## src/rtl/fetch_queue.sv

```systemverilog
// FetchQueue: decoupling instruction buffer between IF and ID.
// Holds {pc, instr} pairs in a circular buffer and presents the oldest entry
// show-ahead to ID. A taken branch (flush) discards every queued entry.
// in_ready feeds IF's pc_write, so the PC stops advancing only when the queue is full.
module fetch_queue #(
  parameter int DEPTH = 4,
  parameter int XLEN  = 32
) (
  input  logic                     clk,
  input  logic                     reset,
  input  logic                     flush,
  input  logic                     in_valid,
  input  logic [XLEN-1:0]          in_pc,
  input  logic [XLEN-1:0]          in_instr,
  output logic                     in_ready,
  output logic                     out_valid,
  input  logic                     out_ready,
  output logic [XLEN-1:0]          out_pc,
  output logic [XLEN-1:0]          out_pc_plus4,
  output logic [XLEN-1:0]          out_instr,
  output logic [$clog2(DEPTH):0]   count
);

  localparam int AW = $clog2(DEPTH);
  localparam int CW = AW + 1;
  localparam logic [XLEN-1:0] NopInstr = XLEN'(32'h0000_0013);

  logic [XLEN-1:0] pcMem_q    [DEPTH];
  logic [XLEN-1:0] instrMem_q [DEPTH];

  logic [AW-1:0] wrPtr_q, wrPtr_d;
  logic [AW-1:0] rdPtr_q, rdPtr_d;
  logic [CW-1:0] count_q, count_d;

  logic doPush;
  logic doPop;

  // Handshake qualification; ready/valid come from registered occupancy only,
  // so there is no combinational path from out_ready to in_ready.
  always_comb begin
    in_ready  = (count_q != CW'(DEPTH));
    out_valid = (count_q != '0);
    doPush    = in_valid & in_ready & ~flush;
    doPop     = out_valid & out_ready & ~flush;
  end

  // Next pointer and occupancy values; flush returns the queue to empty.
  always_comb begin
    wrPtr_d = wrPtr_q;
    rdPtr_d = rdPtr_q;
    count_d = count_q;
    if (flush) begin
      wrPtr_d = '0;
      rdPtr_d = '0;
      count_d = '0;
    end else begin
      if (doPush) wrPtr_d = wrPtr_q + AW'(1);
      if (doPop)  rdPtr_d = rdPtr_q + AW'(1);
      case ({doPush, doPop})
        2'b10:   count_d = count_q + CW'(1);
        2'b01:   count_d = count_q - CW'(1);
        default: count_d = count_q;
      endcase
    end
  end

  // Pointer and occupancy registers; reset wins over flush and handshakes.
  always_ff @(posedge clk) begin
    if (reset) begin
      wrPtr_q <= '0;
      rdPtr_q <= '0;
      count_q <= '0;
    end else begin
      wrPtr_q <= wrPtr_d;
      rdPtr_q <= rdPtr_d;
      count_q <= count_d;
    end
  end

  // Entry storage is deliberately not reset; only accepted pushes write it.
  always_ff @(posedge clk) begin
    if (!reset && doPush) begin
      pcMem_q[wrPtr_q]    <= in_pc;
      instrMem_q[wrPtr_q] <= in_instr;
    end
  end

  // Show-ahead head entry; an empty queue presents a harmless NOP at pc 0.
  always_comb begin
    out_pc    = '0;
    out_instr = NopInstr;
    if (count_q != '0) begin
      out_pc    = pcMem_q[rdPtr_q];
      out_instr = instrMem_q[rdPtr_q];
    end
    out_pc_plus4 = out_pc + XLEN'(4);
    count        = count_q;
  end

endmodule

```

## config.mk

```make
export PLATFORM = ihp-sg13g2
export DESIGN_NAME = fetch_queue
export DESIGN_NICKNAME = d
export VERILOG_FILES = /design/src/rtl/fetch_queue.sv
export SDC_FILE = /design/constraint.sdc
export NUM_CORES = 1
export LEC_CHECK = 0
export BUFFER_PORTS_ARGS = -buffer_cell sg13g2_buf_2
export CORE_MARGIN = 20
export CORE_UTILIZATION = 47
export CTS_CLUSTER_SIZE = 7
export DETAILED_ROUTE_END_ITERATION = 8
export PLACE_DENSITY_LB_ADDON = 0.12
export SYNTH_ARGS = -nofsm -noshare
export SYNTH_HDL_FRONTEND = slang
export SYNTH_SLANG_ARGS = --single-unit
```

## constraint.sdc

```tcl
create_clock -name clk -period 1.9 [get_ports clk]
set_clock_uncertainty 0.2 [all_clocks]
set_input_delay 0.19 -clock clk [delete_from_list [all_inputs] [get_ports clk]]
set_output_delay 0.19 -clock clk [all_outputs]
set_load 0.01 [all_outputs]
```

==> flow_summary.toml, run 1 <==
[finish]
mostFrequentLayoutCell = "mux2_1"
fin_util_pct = 64.8
area_delta_synth_final_pct = 34.6
final_cell_mix = "269 x mux2_1, 265 x tiehi, 262 x dfrbpq_1, 208 x buf_2, 104 x buf_1"
nNetsFinal = 1678
drive_gt1_share_pct = 21.5
diodes = 0

[setup_path]
cp_slowest_cell = "mux4_1"
end_kind = "output port"
critPathRequiredTime_ns = 1.51
reg2reg_from = "count[1]$_SDFFE_PP0P_"
max_stage_delay_ns = 0.22
worst_r2r_path_depth = 8
crit_path_start_kind = "flip-flop"
worst_r2r_endpoint = "instrMem_q[2][10]$_DFFE_PP_"
arrival_ns = 1.85
r2r_slack_ns = 0.16
crit_type = "flip-flop to output port"
path_cells = "buf_8 -> mux4_1 -> nand4_1 -> nor3_2 -> nand4_1 -> buf_4 -> buf_2 -> nor2_2 -> xor2_1 -> buf_2"
endpoint = "out_pc_plus4[24]"
crit_fanout = 7

[synthesis]
ys_types = 35
synth_xor_area_share_pct = 1.66
synth_simple_gate_area_share_pct = 7.84
yosysTopAreaCell = "dfrbpq_1"
synth_comb_area_leader = "multiplexers"
synth_compound_area_share_pct = 0.775
synthesis.area_um2 = 23600
syn_avg_cell_area_um2 = 25.3
synthTopCellsByArea = "dfrbpq_1 55%, mux2_1 21%, mux4_1 10%"
synth.area.mux_share_pct = 31.2
ys_ff_latch = 265
yosysWarnings = 1
synth.yosys.seq_area_share_pct = 55.0
yosysTopAreaCellShare_pct = 55.0
syn_inst = 935

[route]
firstDrtPassIters = 4
drt_wl_total_um = 45400
drcViolationCount = 0
vias = 8791
viasPerCell = 5.46
avgRoutedWirePerCell_um = 28.2
drtIter0Drc = 283
ant_nets = 0

[global_route]
antenna_found_initial = 0
grt_first_pass_wirelength_um = 69400
grt_use_total_pct = 8.47
grt_start_max_net_pins = 9
grt_overflow_total = 0
grt_pass1_vias = 9839

[cts]
clkTransAtPathRegs_ns = 0.03
cts-root-buf = "buf_8"
cts.sink_count = 265
cts_buffer_depth = 3
clock_latency_ns = 0.30
cts_tree = "done"
cts_made_buffers = 47
htreeDepth = 3

[timing]
drv_slew = 0
tightestPinTransition_ns = 0.225
period_minus_slack_ns = 2.24
setup_viol = 24
drv_fanout = 0
min_period_over_period_pct = 118
relSlewSlack_pct = 91.0
max_freq_ghz = 0.446
rsz0062_at_grt = "yes"
hold_viol_final = 0
fin_ws_ns = -0.342

[floorplanning]
die-area_um2 = 69800
die_y_um = 264
die_w_um = 264
rows = 58
io-pin-count = 170
taps = 0
core_um2 = 49000
initial_core_util_pct = 48.2

[outcome]
status = "finished, violations left"
violations = "negative setup slack"

[place]
place.gp.congestion = 0.530
io_buffers = 169
dp_hpwl_um = 34600
dp_slack_ns = -0.0905

[power_and_ir_drop]
leakage_nw = 1330
peakVddDrop_mv = 6.59
p_per_area_nw_per_um2 = 471

[job]
drv_cap = 0

[worst_hold_path]
holdCritPathClass = "primary input to flip-flop"
where the power goes:
| group | total, W | switching (W) | internal, W |
|---|---|---|---|
| Combinational | 0.00141 | 0.000561 | 0.000852 |
| Sequential | 0.00847 | 0.000212 | 0.00826 |
| Clock | 0.00508 | 0.00169 | 0.00339 |
Yosys cell counts (all sizes together):
library cell / number
a21oi: 4
a22oi: 3
and2: 61
and3: 4
buf: 66
dfrbpq: 265
inv: 16
mux2: 270
mux4: 65
nand2: 43
nand2b: 8
nand3: 19
nand3b: 7
nand4: 10
nor2: 30
nor2b: 3
nor3: 10
nor4: 5
o21ai: 12
or2: 4
or3: 1
or4: 1
tiehi: 1
xnor2: 15
xor2: 12
cells by family (layout without fill, tap and decap cells):
logic type,Yosys count,count (layout)
xor gates and xnor gates,27,27
buffers and inverters,82,493
other,1,265
and+or+nand+nor,206,206
muxes,335,335
DFF,265,265
AOI/OAI and AO/OA,19,19
worst min path at each step:
stage	from	to	slack (ns)	cells after the start
floorplan	instrMem_q[1][10]$_DFFE_PP_	instrMem_q[1][10]$_DFFE_PP_	0.1	1
global placement	instrMem_q[2][22]$_DFFE_PP_	instrMem_q[2][22]$_DFFE_PP_	0.11	1
detailed placement	instrMem_q[0][31]$_DFFE_PP_	instrMem_q[0][31]$_DFFE_PP_	0.11	1
CTS	in_valid	count[0]$_SDFFE_PP0P_	0.003	5
global route	in_valid	count[0]$_SDFFE_PP0P_	0.02	5
finish	in_valid	count[0]$_SDFFE_PP0P_	0.04	5
cell type report:
| class | count | area [um2] |
|---|---|---|
| Clock buffer | 49 | 2030 |
| Clock inverter | 1 | 5.44 |
| Fill cell | 2283 | 17300 |
| Inverter | 16 | 96.2 |
| Multi-Input combinational cell | 587 | 9900 |
| Sequential cell | 265 | 13000 |
| Tie cell | 265 | 1920 |
| Timing Repair Buffer | 427 | 4840 |
metal layers:
metal | track usage (%) | up-vias | wire length, um
Metal4 | 0.0311 | 2 | 301
Metal2 | 20.8 | 3978 | 25100
Metal3 | 13.8 | 67 | 20000
Metal1 | - | 4744 | -
Metal5 | 0 | - | 6
metrics by stage:
step	hold WS, ns	cell area, um2	TNS [ns]	total power, W	instances
final	0.0375	31800	-6.08	0.0150	1610
after global routing	0.0165	31800	-9.71	0.0154	1610
after CTS	0.00304	31400	-5.93	0.0150	1597
after detailed placement	0.109	27900	-0.854	0.00979	1460
after global placement	0.108	27900	-0.419	0.00978	1460
after floorplan	0.0986	25500	0	0.00932	1199
registers in the layout, indices dropped and copies added (netlist names), named ones only:
register,cells
count,3
instrMem_q,128
pcMem_q,128
rdPtr_q,2
wrPtr_q,2
critical path: cells and delay by family (launching register included):
family	cells	cell delay, ns
DFF	1	0.19
muxes	1	0.22
xor gates and xnor gates	1	0.11
buffers and inverters	4	0.42
and+or+nand+nor	4	0.60
timing repair:
action                                  4_1_cts  5_1_grt
pin swaps                                    14       17
gates resized for setup                      62       40
hold endpoints to repair                    260        0
setup buffers                                21       17
endpoints found under the setup margin       80       58
hold buffers                                 67        0
No activity file was read; power rests on OpenSTA's default activity.
==> run 2, diff against run 1 <==
Settings changed: CORE_UTILIZATION 47 to 30, SETUP_SLACK_MARGIN set to 0.1, SKIP_LAST_GASP set to 1.
==> flow_summary.toml, run 2 (same netlist as run 1, synthesis figures left out) <==
[timing]
period_minus_slack_ns = 2.26
setup_viol = 27
drv_fanout = 0
hold_viol_final = 0
holdWs_ns = 0.0546
setup_tns_ns = -6.65
min_period_over_period_pct = 119
max_freq_ghz = 0.443
drv_slew = 0
tightestPinTransition_ns = 0.208
fin_ws_ns = -0.358
relSlewSlack_pct = 91.7
rsz0062_at_grt = "yes"

[floorplanning]
initial_core_util_pct = 30.5
die_w_um = 321
io-pin-count = 170
rows = 73
taps = 0
die-area_um2 = 103000
core_um2 = 77400
die_y_um = 321

[place]
dp_hpwl_um = 39300
io_buffers = 169
dp.cells = 1468
place_area_um2 = 28000
place.gp.congestion = 0.524

[cts]
cts.sink_count = 265
cts_made_buffers = 47
cts_tree = "done"
clock_latency_ns = 0.27
cts_buffer_depth = 3
clkTransAtPathRegs_ns = 0.02
htreeDepth = 3
cts-root-buf = "buf_16"

[global_route]
antenna_found_initial = 1
grt_start_max_net_pins = 9
grt_pass1_vias = 9991
grt_use_total_pct = 6.51
grt_overflow_total = 0
grt_first_pass_wirelength_um = 75900

[route]
viasPerCell = 5.43
avgRoutedWirePerCell_um = 31.7
firstDrtPassIters = 4
ant_nets = 0
drt_wl_total_um = 51100
drtIter0Drc = 235
drcViolationCount = 0
vias = 8744

[setup_path]
arrival_ns = 1.87
crit_path_start_kind = "flip-flop"
critPathRequiredTime_ns = 1.51
r2r_slack_ns = 0.20
crit_type = "flip-flop to output port"
crit_fanout = 7
reg2reg_from = "count[1]$_SDFFE_PP0P_"
end_kind = "output port"

[outcome]
violations = "negative setup slack"
status = "finished, violations left"

[power_and_ir_drop]
peakVddDrop_mv = 5.81
leakage_nw = 3070
report.power.total_w = 0.0155
p_per_area_nw_per_um2 = 483

[finish]
diodes = 0
drive_gt1_share_pct = 21.7
final_cell_mix = "269 x mux2_1, 265 x tiehi, 263 x dfrbpq_1, 201 x buf_2, 93 x buf_1"
finalNonFillerCells = 1611
area_delta_synth_final_pct = 36.0
mostFrequentLayoutCell = "mux2_1"
stdcell_area_um2 = 32100
nNetsFinal = 1675
fill_cells = 4577

[worst_hold_path]
holdCritPathClass = "primary input to flip-flop"
holdCritStartpoint = "in_valid"

[job]
drv_cap = 0
-- run 2: cell types whose count changed in the layout (fill, tap and decap cells not counted), sizes merged --
cell and change:
buf +3, dlygate4sd3 -2
-- run 2: repair_timing --
| action | in CTS | in global routing |
|---|---|---|
| pin swaps | 15 | 12 |
| endpoints found under the setup margin | 181 | 192 |
| resized for setup | 75 | 33 |
| setup buffers | 11 | 13 |
| endpoints found under the hold margin | 259 | 0 |
| hold buffers | 65 | 0 |
| cloned | 0 | 0 |
-- run 2: through the flow --
stage | setup slack (ns) | util, %
6_report | -0.358 | 41.5
5_1_grt | -0.512 | 41.5
4_1_cts | -0.378 | 41.1
3_5_place_dp | -0.227 | 36.2
3_3_place_gp | -0.209 | 36.2
2_1_floorplan | 0.0762 | -
-- run 2: path summary, 6_finish.rpt --
| check | depth (start not counted) | endpoint |
|---|---|---|
| setup / recovery | 12 | out_pc_plus4[27] |
| hold / removal | 5 | count[1]$_SDFFE_PP0P_ |
| setup reg to reg | 8 | pcMem_q[2][21]$_DFFE_PP_ |
| hold reg to reg | 1 | instrMem_q[1][13]$_DFFE_PP_ |
-- run 2: layout make-up --
class	instances	area, um2	area share [%]
Inverter	16	92.5	0.288
Clock buffer	53	2250	7.01
Sequential cell	265	13000	40.4
Multi-Input combinational cell	587	9870	30.7
Tie cell	265	1920	5.99
Timing Repair Buffer	424	5000	15.6
Clock inverter	1	5.44	0.0169
-- run 2: worst max-delay path, cell delays in order (launching register included) --
cell and delay [ns]:
dfrbpq_2 0.21, buf_8 0.11, buf_8 0.08, mux4_1 0.19
inv_1 0.05, nor4_2 0.17, buf_1 0.11, nand4_1 0.14
buf_4 0.12, buf_4 0.07, nor2_1 0.08, mux2_1 0.17
buf_2 0.09
-- run 2: power by group --
| group | switching (W) | total (W) | internal, W |
|---|---|---|---|
| clock network | 0.00183 | 0.00560 | 0.00377 |
| registers | 0.000217 | 0.00848 | 0.00826 |
| logic | 0.000571 | 0.00143 | 0.000862 |
| total | 0.00262 | 0.0155 | 0.0129 |
-- run 2: metal layers --
| layer | up-vias | routed length (um) | global-route usage [%] |
|---|---|---|---|
| Metal1 | 4745 | - | - |
| Metal2 | 3969 | 26900 | 15.1 |
| Metal3 | 30 | 24000 | 11.3 |
| Metal4 | 0 | 214 | 0 |
| Metal5 | - | 0 | 0 |
==> run 3, diff against run 2 <==
Settings changed: CORE_MARGIN 20 to not set, SETUP_SLACK_MARGIN 0.1 to not set.
==> flow_summary.toml, run 3 (same netlist as run 1, synthesis figures left out) <==
[route]
top_layer = "Metal4"
metal2_length_um = 25700
vias = 8616
drt_wl_total_um = 48600
avgRoutedWirePerCell_um = 30.6
ant_nets = 0
viasPerCell = 5.43
wl_metal4_um = 29
drtIter0Drc = 300
wl_metal3_um = 22800
firstDrtPassIters = 4
drcViolationCount = 0

[cts]
cts-root-buf = "buf_16"
clock_latency_ns = 0.27
cts.sink_count = 265
cts_tree = "done"
htreeDepth = 3
cts_buffer_depth = 3
clkTransAtPathRegs_ns = 0.02
cts_made_buffers = 47

[timing]
setup_tns_ns = -4.68
hold_viol_final = 0
tightestPinTransition_ns = 0.214
holdWs_ns = 0.0700
relSlewSlack_pct = 91.5
drv_fanout = 0
setup_viol = 25
fin_ws_ns = -0.288
min_period_over_period_pct = 115
drv_slew = 0
max_freq_ghz = 0.457
rsz0062_at_grt = "yes"
period_minus_slack_ns = 2.19

[setup_path]
arrival_ns = 1.80
crit_path_start_kind = "flip-flop"
critPathRequiredTime_ns = 1.51
end_kind = "output port"
crit_type = "flip-flop to output port"
crit_fanout = 8

[floorplanning]
initial_core_util_pct = 30.6
die_y_um = 316
rows = 73
io-pin-count = 170
die_w_um = 316
die-area_um2 = 99600
taps = 0
core_um2 = 77200

[job]
drv_cap = 0

[worst_hold_path]
holdCritPathClass = "primary input to flip-flop"

[global_route]
grt_pass1_vias = 9841
antenna_found_initial = 0
grt_start_max_net_pins = 9
grt_use_total_pct = 6.47
grt_first_pass_wirelength_um = 73300
grt_overflow_total = 0

[place]
dp_hpwl_um = 37000
io_buffers = 169
place.gp.congestion = 0.517

[finish]
area_delta_synth_final_pct = 34.5
final_cell_mix = "268 x mux2_1, 265 x tiehi, 263 x dfrbpq_1, 206 x buf_2, 82 x buf_1"
drive_gt1_share_pct = 21.6
diodes = 0
nNetsFinal = 1656
mostFrequentLayoutCell = "mux2_1"

[outcome]
violations = "negative setup slack"
status = "finished, violations left"

[power_and_ir_drop]
p_per_area_nw_per_um2 = 485
peakVddDrop_mv = 5.80
leakage_nw = 3070
-- run 3: cell count changes in the layout (fill, tap and decap cells not counted), sizes merged --
cell	before	now
buf	412	389
-- run 3: where the power goes --
part           switching, W  internal [W]  total [W]
Clock               0.00181       0.00375    0.00556
Combinational      0.000554      0.000836    0.00139
Sequential         0.000209       0.00826    0.00847
Total               0.00257        0.0128     0.0154
-- run 3: final cells by class --
cell class | count | area (um2)
sequential | 265 | 13000
tie | 265 | 1920
fill | 4591 | 45400
multi-input combinational | 587 | 9900
clock inverter | 1 | 5.44
timing repair buffer | 405 | 4650
inverter | 16 | 90.7
clock buffer | 49 | 2220
-- run 3: final timing paths --
check,start,to,slack [ns],depth (start not counted)
min reg2reg,instrMem_q[2][24]$_DFFE_PP_,instrMem_q[2][24]$_DFFE_PP_,0.11,1
min,in_valid,count[1]$_SDFFE_PP0P_,0.07,5
max reg2reg,count[1]$_SDFFE_PP0P_,pcMem_q[1][5]$_DFFE_PP_,0.18,8
max,flip-flop,out_pc_plus4[16],-0.29,11
-- run 3: worst max-delay path, stage by stage (launching register included) --
cell	delay (ns)
dfrbpq_2	0.21
buf_16	0.10
mux4_1	0.21
nand4_1	0.11
buf_2	0.11
nor3_2	0.09
buf_8	0.11
buf_1	0.10
buf_8	0.09
nand3_1	0.10
o21ai_1	0.17
buf_2	0.13
-- run 3: routing by layer --
| metal | track usage (%) | up-vias |
|---|---|---|
| Metal1 | - | 4702 |
| Metal2 | 15.0 | 3906 |
| Metal3 | 11.2 | 8 |
| Metal4 | 0 | 0 |
| Metal5 | 0 | - |
-- run 3: timing repair --
item | in CTS | in global routing
endpoints found under the setup margin | 91 | 159
pin swaps | 21 | 4
setup buffers | 16 | 2
resized for setup | 67 | 16
hold buffers | 65 | 0
hold endpoints to repair | 259 | 0
-- run 3: metrics by stage --
stage / cells / cell area, um2 / setup slack [ns] / total power, W / util, %
3_3_place_gp: 1458 / 28000 / -0.168 / 0.00981 / 36.2
5_1_grt: 1588 / 31800 / -0.456 / 0.0159 / 41.1
6_report: 1588 / 31800 / -0.288 / 0.0154 / 41.1
4_1_cts: 1586 / 31700 / -0.341 / 0.0155 / 41.0
3_5_place_dp: 1458 / 28000 / -0.178 / 0.00981 / 36.2
2_1_floorplan: 1199 / 25500 / 0.0501 / 0.00932 / -
